$ cat src/rtl/div_wb_arbiter.sv
// rtl/div_wb_arbiter.sv - shares one register-file write port between the main pipe and buffered divider results
// The pipe wins the port unless the result FIFO is full; buffered results are killed by younger pipe writes.
module div_wb_arbiter #(
  parameter int FIFO_DEPTH = 2
) (
  input  logic        clk,
  input  logic        rst,
  input  logic        pipe_we,
  input  logic [4:0]  pipe_addr,
  input  logic [31:0] pipe_data,
  input  logic        div_we,
  input  logic [4:0]  div_addr,
  input  logic [31:0] div_data,
  input  logic [4:0]  rs1_addr,
  input  logic [4:0]  rs2_addr,
  output logic        rf_we,
  output logic [4:0]  rf_addr,
  output logic [31:0] rf_data,
  output logic        stall_req,
  output logic        hazard,
  output logic [1:0]  fifo_count,
  output logic        ovf_err
);

  localparam int PW = (FIFO_DEPTH > 1) ? $clog2(FIFO_DEPTH) : 1;

  logic [4:0]            addr_q [FIFO_DEPTH];
  logic [31:0]           data_q [FIFO_DEPTH];
  logic [FIFO_DEPTH-1:0] live_q;
  logic [PW-1:0]         rd_ptr;
  logic [PW-1:0]         wr_ptr;
  logic [1:0]            count_q;
  logic                  ovf_q;

  logic pipe_valid, div_valid, full, head_live, head_dead;
  logic pipe_perform, pop, push, kill_new, ovf_set;

  function automatic logic [PW-1:0] ptr_next(input logic [PW-1:0] p);
    return (p == PW'(FIFO_DEPTH - 1)) ? '0 : p + 1'b1;
  endfunction

  assign pipe_valid   = pipe_we && (pipe_addr != 5'd0);
  assign div_valid    = div_we && (div_addr != 5'd0);
  assign full         = (count_q == 2'(FIFO_DEPTH));
  assign head_live    = (count_q != 2'd0) && live_q[rd_ptr];
  assign head_dead    = (count_q != 2'd0) && !live_q[rd_ptr];
  assign pipe_perform = pipe_valid && !full;
  // A dead head leaves silently; a live head leaves only when it gets the port.
  assign pop          = head_dead || (head_live && !pipe_perform);
  assign push         = div_valid && (!full || pop);
  assign kill_new     = pipe_perform && (pipe_addr == div_addr);
  assign ovf_set      = (pipe_valid && full) || (div_valid && !push);

  always_comb begin
    rf_we   = 1'b0;
    rf_addr = 5'd0;
    rf_data = 32'd0;
    if (!rst) begin
      if (pipe_perform) begin
        rf_we   = 1'b1;
        rf_addr = pipe_addr;
        rf_data = pipe_data;
      end else if (head_live) begin
        rf_we   = 1'b1;
        rf_addr = addr_q[rd_ptr];
        rf_data = data_q[rd_ptr];
      end
    end
  end

  // Live bits are cleared on pop, so a set bit always marks an occupied slot.
  always_comb begin
    hazard = div_valid && ((div_addr == rs1_addr) || (div_addr == rs2_addr));
    for (int i = 0; i < FIFO_DEPTH; i++) begin
      if (live_q[i] && (addr_q[i] != 5'd0) &&
          ((addr_q[i] == rs1_addr) || (addr_q[i] == rs2_addr)))
        hazard = 1'b1;
    end
  end

  always_ff @(posedge clk) begin
    if (rst) begin
      rd_ptr  <= '0;
      wr_ptr  <= '0;
      count_q <= 2'd0;
      live_q  <= '0;
      ovf_q   <= 1'b0;
    end else begin
      if (pop) begin
        live_q[rd_ptr] <= 1'b0;
        rd_ptr         <= ptr_next(rd_ptr);
      end
      if (pipe_perform) begin
        for (int i = 0; i < FIFO_DEPTH; i++)
          if (addr_q[i] == pipe_addr) live_q[i] <= 1'b0;
      end
      if (push) begin
        addr_q[wr_ptr] <= div_addr;
        data_q[wr_ptr] <= div_data;
        live_q[wr_ptr] <= !kill_new;
        wr_ptr         <= ptr_next(wr_ptr);
      end
      case ({push, pop})
        2'b10:   count_q <= count_q + 2'd1;
        2'b01:   count_q <= count_q - 2'd1;
        default: count_q <= count_q;
      endcase
      if (ovf_set) ovf_q <= 1'b1;
    end
  end

  assign stall_req  = full;
  assign fifo_count = count_q;
  assign ovf_err    = ovf_q;

endmodule

$ cat config.mk
export PLATFORM = asap7
export DESIGN_NAME = div_wb_arbiter
export DESIGN_NICKNAME = d
export VERILOG_FILES = /design/src/rtl/div_wb_arbiter.sv
export SDC_FILE = /design/constraint.sdc
export NUM_CORES = 1
export LEC_CHECK = 0
export BUFFER_PORTS_ARGS = -buffer_cell BUFx2_ASAP7_75t_R
export CAP_MARGIN = 20
export CELL_PAD_IN_SITES_DETAIL_PLACEMENT = 0
export CELL_PAD_IN_SITES_GLOBAL_PLACEMENT = 1
export CORE_MARGIN = 1.2
export CORE_UTILIZATION = 40
export CORNER = TC
export DETAILED_ROUTE_END_ITERATION = 7
export PLACE_DENSITY = 0.89
export SETUP_SLACK_MARGIN = 50.0
export SLEW_MARGIN = 20
export SYNTH_ARGS = -nofsm -noshare
export SYNTH_HDL_FRONTEND = slang
export SYNTH_SLANG_ARGS = --single-unit
$ cat constraint.sdc
# times in ps, capacitances in fF
create_clock -name clk -period 500 [get_ports clk]
set_input_delay 25 -clock clk [delete_from_list [all_inputs] [get_ports clk]]
set_output_delay 25 -clock clk [all_outputs]
set_load 0.5 [all_outputs]
* Word-level counts from Yosys, hierarchy flattened
Memories as Yosys holds them, arrays and structs flattened. A register that Yosys moved wholly into a read port is not among the register bits.
Cells that the tools add are included.
** Storage, ports and cells
- Input bits :: 88
- Memories :: 2
- Logic and storage cells :: 97
- Output and inout bits :: 43
- Bits in writable memories :: 74
- Register bits :: 7
** Memories
- data_q :: depth 2, width 32, rd ports 1, clocked after memory_dff 1, write ports 1, RTL line 28 : logic [31:0] data_q [FIFO_DEPTH];
- addr_q :: depth 2, width 5, rd ports 3, clocked after memory_dff 1, write ports 1, RTL line 27 : logic [4:0] addr_q [FIFO_DEPTH];
** Cells by class
- Equal/unequal tests :: 12
- Bitwise logic cells :: 2
- Multiplexer cells :: 34
- Add/sub/neg operators :: 4
- Magnitude comparators :: 4
- Reductions and logical operators :: 34
** Operator list (number)
- $mux 32 :: 3
- $eq 5x5->1 :: 9
- $mux 1 :: 20
- $reduce_bool 5->1 :: 4
- $logic_and 1x1->1 :: 17
- $mux 5 :: 3
- $mux 2 :: 4
- $logic_or 1x1->1 :: 6
- $logic_not 1->1 :: 5
- $eq 2x2->1 const B :: 2
- $lt 1x2->1 const B :: 2
- $pmux 2 s2 :: 1
- $reduce_bool 2->1 :: 2
- $add 1x1->1 const B :: 2
- $add 2x1->2 const B :: 1
- $and 2x2->2 :: 1
- $bwmux 2 :: 1
- $demux 1 s1 :: 2
- $eq 2x1->1 const B :: 1
- $ge 1x1->1 const B :: 2
- $not 2->2 :: 1
- $sub 2x1->2 const B :: 1

* Depth between registers and ports, before layout
Gate-level depths: netlist of the first run.
- Word-level depth :: 12
- Mapped depth :: 8

* Worst setup path after synthesis of the first run
No wires, ideal clock.
- Path type :: input to output
- Start point :: input pipe_addr[2]
- End point :: output rf_addr[0]
- Slack :: 243.1 ps
- Stages :: 7
- Path buffers :: 2
- Arrival :: 231.9 ps
- Cells stage by stage :: BUFx3 > OR5x1 > NAND2x2 > NOR2x1 > BUFx2 > AO21x1 > AND2x2
** Between the ends
- Cells in the longest elaborated chain, start to end :: 5
** RTL lines
- start, declared :: RTL line 9 : input logic [4:0] pipe_addr,
- $reduce_bool 5->1 :: RTL line 42 : assign pipe_valid = pipe_we && (pipe_addr != 5'd0);
- $logic_and 1x1->1 :: RTL line 42
- $logic_and 1x1->1 :: RTL line 47 : assign pipe_perform = pipe_valid && !full;
- $mux 5 :: RTL line 59 : if (pipe_perform) begin
- $mux 5 :: RTL line 58 : if (!rst) begin
- end, declared :: RTL line 17 : output logic [4:0] rf_addr,
No other way between the ends.

* Worst setup path after layout of the first run
- Start point :: register rd_ptr
- End point :: output rf_data[19]
** Between the ends
- Cells in the longest elaborated chain, start to end :: 6
** RTL lines
- start, declared :: RTL line 30 : logic [PW-1:0] rd_ptr;
- start signal, assigned :: RTL line 91 : rd_ptr <= ptr_next(rd_ptr);
- $mux 1 (not written as such) (2 in a row) :: RTL line 45 : assign head_live = (count_q != 2'd0) && live_q[rd_ptr];
- $logic_and 1x1->1 :: RTL line 45
- $mux 32 :: RTL line 63 : end else if (head_live) begin
- $mux 32 :: RTL line 59
- $mux 32 :: RTL line 58
- end, declared :: RTL line 18 : output logic [31:0] rf_data,
No other way between the ends. The select of a mux whose other input is x is not followed.

==> impl_metrics.py, run 1 <==
metrics = {
    "power": {
        "p_per_area_nw_per_um2": 9130,
        "power_leakage_nw": 71.7,
        "irDropWorstVdd_uv": 2200,
    },
    "place": {
        "hpwl_um": 1140,
        "place_congestion": 0.532,
        "io_buffers": 130,
        "placed_area_um2": 79.7,
    },
    "logic_synthesis": {
        "synth.cell_area_um2": 70.6,
        "syn_area_per_cell_um2": 0.122,
        "synthFlopType": "DFFHQNx1",
        "async_flop_share": 0,
        "synthCells": 577,
        "synth-seq-area-share": 0.339,
        "ys_seq_elements": 82,
        "synth_nets": 665,
        "synth_warnings": 1,
        "ys_types": 28,
    },
    "sta": {
        "tns_ps": 0,
        "finClkSkew_ps": 3.72,
        "max_slew_margin": 0.540,
        "fin_crit_ps": 405,
        "tightest_slew_ps": 147,
        "slew_violations": 0,
        "hold_ws_ps": 6.49,
        "rsz0062_at_grt": "no",
        "max_freq_ghz": 2.47,
        "fin_crit_sh": 0.809,
        "finalSetupViolCount": 0,
        "hold_violations": 0,
    },
    "setup_path": {
        "endpoint": "rf_data[19]",
        "crit_path_end_kind": "output pin",
        "cp_max_fo": 27,
        "startpoint": "rd_ptr$_SDFFE_PP0P_",
        "crit_chain": "AND2x2, AO21x1, OA21x2, AOI221x1, BUFx3, AND2x2, BUFx2",
        "rrSetupSlack_ps": 240,
        "crit_top_cell": "AND2x2",
        "r2r-end": "live_q[0]$_SDFF_PP0_",
        "worst_ep_required_time_ps": 475,
        "criticalPathCategory": "flip-flop to output pin",
        "critPathLaunchType": "flip-flop",
        "slowest_stage": "DFFHQNx1",
        "rr_worst_depth": 5,
        "arrival_ps": 380,
        "r2r-start": "addr_q[0][3]$_DFFE_PP_",
        "cpPeakStageDelay_ps": 67,
    },
    "floorplanning": {
        "die_y_um": 15.7,
        "fp.coreArea_um2": 171,
        "start_util": 0.412,
        "num_rows": 48,
        "die_w_um": 15.7,
        "die_area_um2": 246,
        "io_pins": 131,
    },
    "route": {
        "ant_nets": 0,
        "viasPerCell": 6.45,
        "dr_total_vias": 5477,
        "wirelength_um": 1560,
        "wl_per_cell_um": 1.83,
        "drc": 0,
        "drt_iter0_drc": 131,
        "firstDrtPassIters": 4,
    },
    "cells_and_area": {
        "layout-drive-gt1-share": 0.483,
        "nets": 836,
        "diodes": 0,
        "fillerInstances": 896,
        "syn2layout_area_growth_pct": 22.9,
        "final_area_um2": 86.8,
    },
    "grt": {
        "grt_pass1_vias": 5414,
        "grt_pass1_wl_um": 2480,
        "grt_max_degree": 53,
        "grtUsageTotal": 0.0768,
        "gr-total-overflow": 0,
    },
    "status": {
        "status": "finished clean",
    },
    "clocking": {
        "htreeDepth": 3,
        "cts.clk_slew.worst_paths_ps": 26,
        "cts_tree": "built",
        "cts_sinks": 82,
        "ctsResizeCount": 0,
        "clk_latency_ps": 63,
        "cts_made_buffers": 9,
        "cts-root-to-sink-buffers": 2,
        "root_buffer": "BUFx4",
    },
    "worst_hold_path": {
        "min-delay-path-class": "primary input to flip-flop",
        "whs_path_depth": 4,
    },
    "job": {
        "drv_cap": 0,
    },
}
## synth_stat cells (5+ instances only)
| library cell | number | area share |
|---|---|---|
| NOR2x1 | 75 | 0.093 |
| OR5x1 | 8 | 0.013 |
| BUFx3 | 11 | 0.014 |
| DFFHQNx1 | 82 | 0.34 |
| NAND2x1 | 40 | 0.050 |
| XOR2x2 | 15 | 0.034 |
| AND3x1 | 6 | 0.0074 |
| XNOR2x2 | 33 | 0.075 |
| AND2x2 | 42 | 0.052 |
| INVx1 | 46 | 0.028 |
| BUFx2 | 34 | 0.035 |
| OR4x1 | 5 | 0.0072 |
| AO21x1 | 113 | 0.14 |
| OA211x2 | 40 | 0.066 |
## worst min-delay path by stage
stage           startpoint                         end
6_report               rst  fifo_count[1]$_SDFFE_PP0P_
5_1_grt        div_addr[2]      addr_q[1][2]$_DFFE_PP_
4_1_cts                rst  fifo_count[1]$_SDFFE_PP0P_
3_5_place_dp           rst  fifo_count[1]$_SDFFE_PP0P_
3_3_place_gp           rst  fifo_count[1]$_SDFFE_PP0P_
2_1_floorplan          rst  fifo_count[1]$_SDFFE_PP0P_
## stage by stage
step	worst slack, ps	utilization	instances	power, mW
3_3_place_gp	155	0.465	762	0.649
4_1_cts	92.5	0.506	849	0.796
5_1_grt	76.2	0.506	849	0.822
2_1_floorplan	243	-	577	0.612
6_report	95.3	0.506	849	0.793
3_5_place_dp	148	0.465	762	0.655
## layer usage
metal	global-route usage	up-vias	routed length [um]
M5	0.0288	0	81
M7	0	-	0
M4	0.0252	76	142
M1	-	2246	-
M6	0	0	0
M3	0.161	267	759
M2	0.157	2888	571
## placed cells by master, fill, tap and decap left out, types with 3 or more instances in the layout
cell type    n
BUFx4        9
NAND2x1     40
OR4x1        5
BUFx2      202
AND3x1       6
OR3x1        3
AO21x1     113
OA211x2     40
AO221x1      3
BUFx3        7
OA21x2       3
DFFHQNx1    81
AND2x2      42
XOR2x2      15
OR5x1        8
XNOR2x2     33
NOR2x1      75
INVx1       46
OR2x2        3
## report_power, final
| part | leakage [nW] | total [mW] | internal, mW | switching [mW] |
|---|---|---|---|---|
| Sequential | 18.8 | 0.340 | 0.279 | 0.0602 |
| Clock | 2.60 | 0.137 | 0.0669 | 0.0699 |
| Combinational | 50.3 | 0.317 | 0.194 | 0.122 |
| Total | 71.7 | 0.793 | 0.541 | 0.252 |
## what timing repair did
| action | in CTS | in global routing |
|---|---|---|
| hold buffers | 71 | 0 |
| setup buffers | 0 | 0 |
| hold endpoints to repair | 74 | 0 |
## state kept, by name (all words and copies together) (netlist names), named ones only
name and count:
fifo_count 2, addr_q 10, ovf_err 1, live_q 2, rd_ptr 1, wr_ptr 1
data_q 64
## cells by family (layout without fill, tap and decap cells)
family	Yosys count	in the layout	share of synthesized area
buffers and inverters	96	272	0.0863
flip-flops	82	82	0.339
AO/OA/AOI/OAI	164	164	0.227
XOR/XNOR	48	48	0.109
AND/OR/NAND/NOR	187	187	0.239
## worst max-delay path, delay by kind of cell (launching register included)
family / cells / cell delay, ps
AND/OR/NAND/NOR: 2 / 58
flip-flops: 1 / 67
AO/OA/AOI/OAI: 3 / 112
buffers and inverters: 2 / 74
## layout make-up
class                      instances  area [um^2]  share of cell area
clock buffer                      12         1.63              0.0188
clock inverter                     4        0.365             0.00420
inverter                          47         2.07              0.0238
multi-input combinational        399         40.6               0.468
sequential                        82         23.9               0.276
tap                               96         2.80              0.0322
timing repair buffer             209         15.4               0.177
(Power assumes the default switching activity.)
==> run 2, diff against run 1 <==
- CORE_UTILIZATION: 40 -> 38
- clock period: 500 -> 331 ps (I/O delays scaled with it)
==> run 2 against run 1 <==
Net effect: sequential power grew 49%; clock-buffer cell count is 1 higher; the run now ends with negative setup slack unresolved; non-clock buffer count is 30 higher; worst setup slack got worse by 98 ps; global-route usage is 0.41 points lower; largest cell class unchanged; sequential share of layout area down 1.2 points.
==> impl_metrics.py, run 2 (same netlist as run 1, synthesis figures left out) <==
metrics = {
    "cells_and_area": {
        "largest_reg_flops": 64,
        "nets": 866,
        "diodes": 0,
        "fillerInstances": 896,
        "layout-drive-gt1-share": 0.516,
        "top_register": "data_q",
        "final_area_um2": 91.4,
        "final_common_cell": "BUFx2",
        "syn2layout_area_growth_pct": 29.4,
        "final_util": 0.510,
        "biggestRegsByFlops": "data_q x64, addr_q x10",
        "layout_common_cells": "189 x BUFx2, 113 x AO21x1, 75 x NOR2x1",
    },
    "floorplanning": {
        "io_pins": 131,
        "fp.coreArea_um2": 179,
        "die_area_um2": 257,
        "num_rows": 49,
        "die_y_um": 16.0,
        "die_w_um": 16.0,
        "start_util": 0.394,
    },
    "clocking": {
        "htreeDepth": 3,
        "cts_sinks": 82,
        "root_buffer": "BUFx4",
        "cts_tree": "built",
        "cts-root-to-sink-buffers": 2,
        "cts.clk_slew.worst_paths_ps": 27,
        "clk_latency_ps": 65,
        "cts_made_buffers": 9,
    },
    "route": {
        "drt_iter0_drc": 100,
        "drt-m2-wl_um": 625,
        "viasPerCell": 6.38,
        "firstDrtPassIters": 3,
        "ant_nets": 0,
        "wl_m4_um": 152,
        "wirelength_um": 1610,
        "wl_per_cell_um": 1.82,
        "drc": 0,
        "wl_m3_um": 739,
        "dr_total_vias": 5625,
    },
    "power": {
        "irDropWorstVdd_uv": 3760,
        "power_leakage_nw": 80.2,
        "p_per_area_nw_per_um2": 14200,
        "p_total_mw": 1.30,
    },
    "setup_path": {
        "criticalPathCategory": "flip-flop to output pin",
        "crit_path_end_kind": "output pin",
        "crit_chain": "AND2x2, AO21x1, OA21x2, AOI221x1, BUFx3, BUFx6f, AND2x2, BUFx2",
        "cp_max_fo": 6,
        "arrival_ps": 317,
        "slowest_stage": "DFFHQNx1",
        "crit_top_cell": "AND2x2",
        "worst_ep_required_time_ps": 314,
        "critPathLaunchType": "flip-flop",
        "crit_buf_inv": 3,
        "cp_top_family": "compound AO/OA/AOI/OAI gates",
        "cpPeakStageDelay_ps": 61,
    },
    "grt": {
        "grt_pass1_wl_um": 2450,
        "grt_pass1_vias": 5336,
        "gr-total-overflow": 0,
        "grtUsageTotal": 0.0727,
        "grt_max_degree": 56,
    },
    "worst_hold_path": {
        "min-delay-path-class": "primary input to flip-flop",
    },
    "sta": {
        "slew_violations": 0,
        "max_slew_margin": 0.574,
        "rsz0062_at_grt": "yes",
        "hold_ws_ps": 4.62,
        "fin_crit_sh": 1.01,
        "max_freq_ghz": 2.99,
        "tns_ps": -25.2,
        "fin_crit_ps": 334,
        "tightest_slew_ps": 136,
        "finalSetupViolCount": 19,
        "finClkSkew_ps": 4.00,
        "worst_slack_ps": -2.94,
        "hold_violations": 0,
    },
    "place": {
        "place_congestion": 0.535,
        "placed_area_um2": 80.4,
        "hpwl_um": 1140,
        "io_buffers": 130,
    },
    "status": {
        "status": "finished with violations",
        "violations": "negative setup slack",
    },
    "job": {
        "drv_cap": 0,
    },
}
[run 2: cell types whose count changed in the layout (fill, tap and decap cells not counted), moves of 9 or more]
cell	before	now
BUFx2	202	189
DFFHQNx2	1	10
BUFx6f	1	14
DFFHQNx1	81	72
BUFx3	7	35
[run 2: timing repair]
item | in CTS | in global routing
endpoints found under the hold margin | 79 | 1
pin swaps | 1 | 4
cloned | 1 | 4
hold buffers | 78 | 1
resized for setup | 29 | 28
setup endpoints to repair | 39 | 39
setup buffers | 6 | 6
[run 2: cell type report]
class	count	area, um^2	area share
sequential	82	24.1	0.263
clock inverter	3	0.219	0.00239
inverter	47	2.07	0.0227
clock buffer	13	2.43	0.0266
multi-input combinational	399	40.8	0.446
timing repair buffer	239	19.0	0.208
tap	98	2.86	0.0313
[run 2: report_power, final]
part	switching (mW)	internal, mW	total, mW
sequential	0.0806	0.425	0.505
clock	0.105	0.155	0.260
combinational	0.206	0.329	0.536
[run 2: path summary, 6_finish.rpt]
| check | depth (start not counted) | slack, ps | to | startpoint |
|---|---|---|---|---|
| hold / removal | 4 | 5 | data_q[0][21]$_DFFE_PP_ | div_data[21] |
| setup / recovery | 8 | -3 | rf_addr[1] | live_q[0]$_SDFF_PP0_ |
| hold reg to reg | 2 | 68 | data_q[1][26]$_DFFE_PP_ | data_q[1][26]$_DFFE_PP_ |
| setup reg to reg | 5 | 75 | data_q[1][6]$_DFFE_PP_ | wr_ptr$_SDFFE_PP0P_ |
[run 2: through the flow]
stage / setup WS, ps / cells
6_report: -2.94 / 881
5_1_grt: -16.4 / 881
4_1_cts: -3.21 / 870
3_5_place_dp: 50.3 / 769
3_3_place_gp: 54.7 / 769
2_1_floorplan: 91.0 / 577
[run 2: layer usage]
layer | share of wire | track usage
M2 | 0.39 | 0.155
M6 | 0 | 0
M5 | 0.055 | 0.0329
M4 | 0.095 | 0.0258
M7 | 0 | 0
M3 | 0.46 | 0.142
[run 2: worst register-to-register path, delay by kind of cell, from the launching register on]
family / cells / stage delay, ps
AND/OR/NAND/NOR: 2 / 94
flip-flops: 1 / 71
buffers and inverters: 2 / 61
AO/OA/AOI/OAI: 1 / 26
==> run 3, diff against run 2 <==
- CORE_ASPECT_RATIO: unset -> 0.9
==> run 3 against run 2 <==
Net effect: the run still ends with negative setup slack unresolved; utilization shrank 1.5 points; largest cell class unchanged; cell count shrank 1.0%; highest routed layer unchanged; worst hold slack lost 0.80 ps; routed wire length grew 1.4%; fmax shrank 1.3%; non-clock buffer count shrank 5.
==> impl_metrics.py, run 3 (same netlist as run 1, synthesis figures left out) <==
metrics = {
    "status": {
        "status": "finished with violations",
        "violations": "negative setup slack",
    },
    "setup_path": {
        "criticalPathCategory": "flip-flop to output pin",
        "r2r-end": "live_q[0]$_SDFF_PP0_",
        "r2r-start": "addr_q[0][3]$_DFFE_PP_",
        "crit_path_end_kind": "output pin",
        "critPathLaunchType": "flip-flop",
        "arrival_ps": 322,
        "rrSetupSlack_ps": 81,
        "cp_top_family": "compound AO/OA/AOI/OAI gates",
        "crit_chain": "INVx2, AO221x1, BUFx10, OA211x2, AO21x1, AND2x2, BUFx3",
        "rr_worst_depth": 5,
        "cpPeakStageDelay_ps": 62,
        "slowest_stage": "DFFHQNx1",
        "worst_ep_required_time_ps": 314,
        "cp_max_fo": 40,
        "crit_buf_inv": 3,
    },
    "cells_and_area": {
        "regArea_um2": 24.1,
        "top_register": "data_q",
        "fin_cells": 872,
        "layout_common_cells": "197 x BUFx2, 113 x AO21x1, 75 x NOR2x1",
        "largest_reg_flops": 64,
        "final_area_um2": 89.8,
        "syn2layout_area_growth_pct": 27.2,
        "diodes": 0,
        "final_util": 0.495,
        "layout-drive-gt1-share": 0.512,
        "fillerInstances": 922,
        "multi_input_area_um2": 40.6,
        "biggestRegsByFlops": "data_q x64, addr_q x10",
        "nets": 861,
        "final_common_cell": "BUFx2",
    },
    "floorplanning": {
        "die_y_um": 15.3,
        "io_pins": 131,
        "start_util": 0.389,
        "die_area_um2": 257,
        "fp.coreArea_um2": 182,
        "num_rows": 47,
        "die_w_um": 16.8,
    },
    "worst_hold_path": {
        "whs_path_depth": 4,
        "min-delay-path-class": "primary input to flip-flop",
        "worstHoldStart": "div_data[8]",
        "min_to": "data_q[0][8]$_DFFE_PP_",
    },
    "sta": {
        "tightest_slew_ps": 117,
        "hold_violations": 0,
        "worst_slack_ps": -7.36,
        "hold_ws_ps": 3.82,
        "max_freq_ghz": 2.96,
        "fin_crit_sh": 1.02,
        "max_slew_margin": 0.634,
        "rsz0062_at_grt": "yes",
        "finClkSkew_ps": 3.99,
        "finalSetupViolCount": 21,
        "fin_crit_ps": 338,
        "tns_ps": -112,
        "slew_violations": 0,
    },
    "route": {
        "wl_per_cell_um": 1.87,
        "ant_nets": 0,
        "firstDrtPassIters": 3,
        "viasPerCell": 6.39,
        "dr_total_vias": 5569,
        "drt_iter0_drc": 125,
        "wirelength_um": 1630,
        "drc": 0,
    },
    "place": {
        "placed_area_um2": 79.9,
        "io_buffers": 130,
        "dp_cells": 761,
        "place_congestion": 0.524,
        "pre_cts_ws_ps": 34.3,
        "hpwl_um": 1110,
    },
    "clocking": {
        "cts_sinks": 82,
        "cts-root-to-sink-buffers": 2,
        "cts.clk_slew.worst_paths_ps": 27,
        "cts_tree": "built",
        "clk_latency_ps": 65,
        "htreeDepth": 3,
        "root_buffer": "BUFx4",
        "cts_made_buffers": 9,
    },
    "power": {
        "p_per_area_nw_per_um2": 13600,
        "irDropWorstVdd_uv": 4680,
        "power_leakage_nw": 77.5,
        "p_total_mw": 1.22,
    },
    "grt": {
        "grt_max_degree": 75,
        "grt_pass1_vias": 5509,
        "grtUsageTotal": 0.0766,
        "gr-total-overflow": 0,
        "grt_pass1_wl_um": 2570,
    },
    "job": {
        "drv_cap": 0,
    },
}
-- run 3: cell count changes in the layout (fill, tap and decap cells not counted), sizes merged --
cell,before,now
BUF,252,246
INV,50,51
-- run 3: layer usage --
layer	routed length, um	track usage	vias to the layer above
M2	642	0.167	2900
M7	0	0	-
M3	778	0.156	299
M1	-	-	2296
M4	135	0.0251	74
M5	73	0.0232	0
M6	0	0	0
-- run 3: tightest hold or removal path: stages --
cell and delay, ps:
BUFx2 15, BUFx2 17, BUFx2 18, AO21x1 20
-- run 3: repair_timing --
action,CTS,global route
hold buffers,78,2
cloned,2,0
resized for setup,33,8
endpoints found under the setup margin,39,39
endpoints found under the hold margin,78,2
setup buffers,6,7
pin swaps,2,5
-- run 3: report_power, final --
part / switching [mW] / internal [mW] / leakage, nW / total (mW)
Combinational: 0.209 / 0.322 / 56.0 / 0.531
Clock: 0.108 / 0.0798 / 2.14 / 0.188
Sequential: 0.0757 / 0.424 / 19.3 / 0.500
Total: 0.393 / 0.826 / 77.5 / 1.22
-- run 3: cell type report --
class                      count  area share
multi-input combinational    399       0.452
clock buffer                  12      0.0151
tap                           94      0.0305
inverter                      47      0.0230
timing repair buffer         234       0.207
clock inverter                 4     0.00438
sequential                    82       0.268
-- run 3: worst max path at each step --
stage                     depth (start not counted)     endpoint                  startpoint
after floorplan                                   7   rf_addr[0]                pipe_addr[2]
after detailed placement                          8  rf_data[29]                pipe_addr[4]
after global routing                              8  rf_data[22]         rd_ptr$_SDFFE_PP0P_
after CTS                                         7   rf_addr[2]  fifo_count[1]$_SDFFE_PP0P_
after global placement                            8   rf_addr[0]                pipe_addr[1]
final                                             7  rf_data[15]  fifo_count[1]$_SDFFE_PP0P_
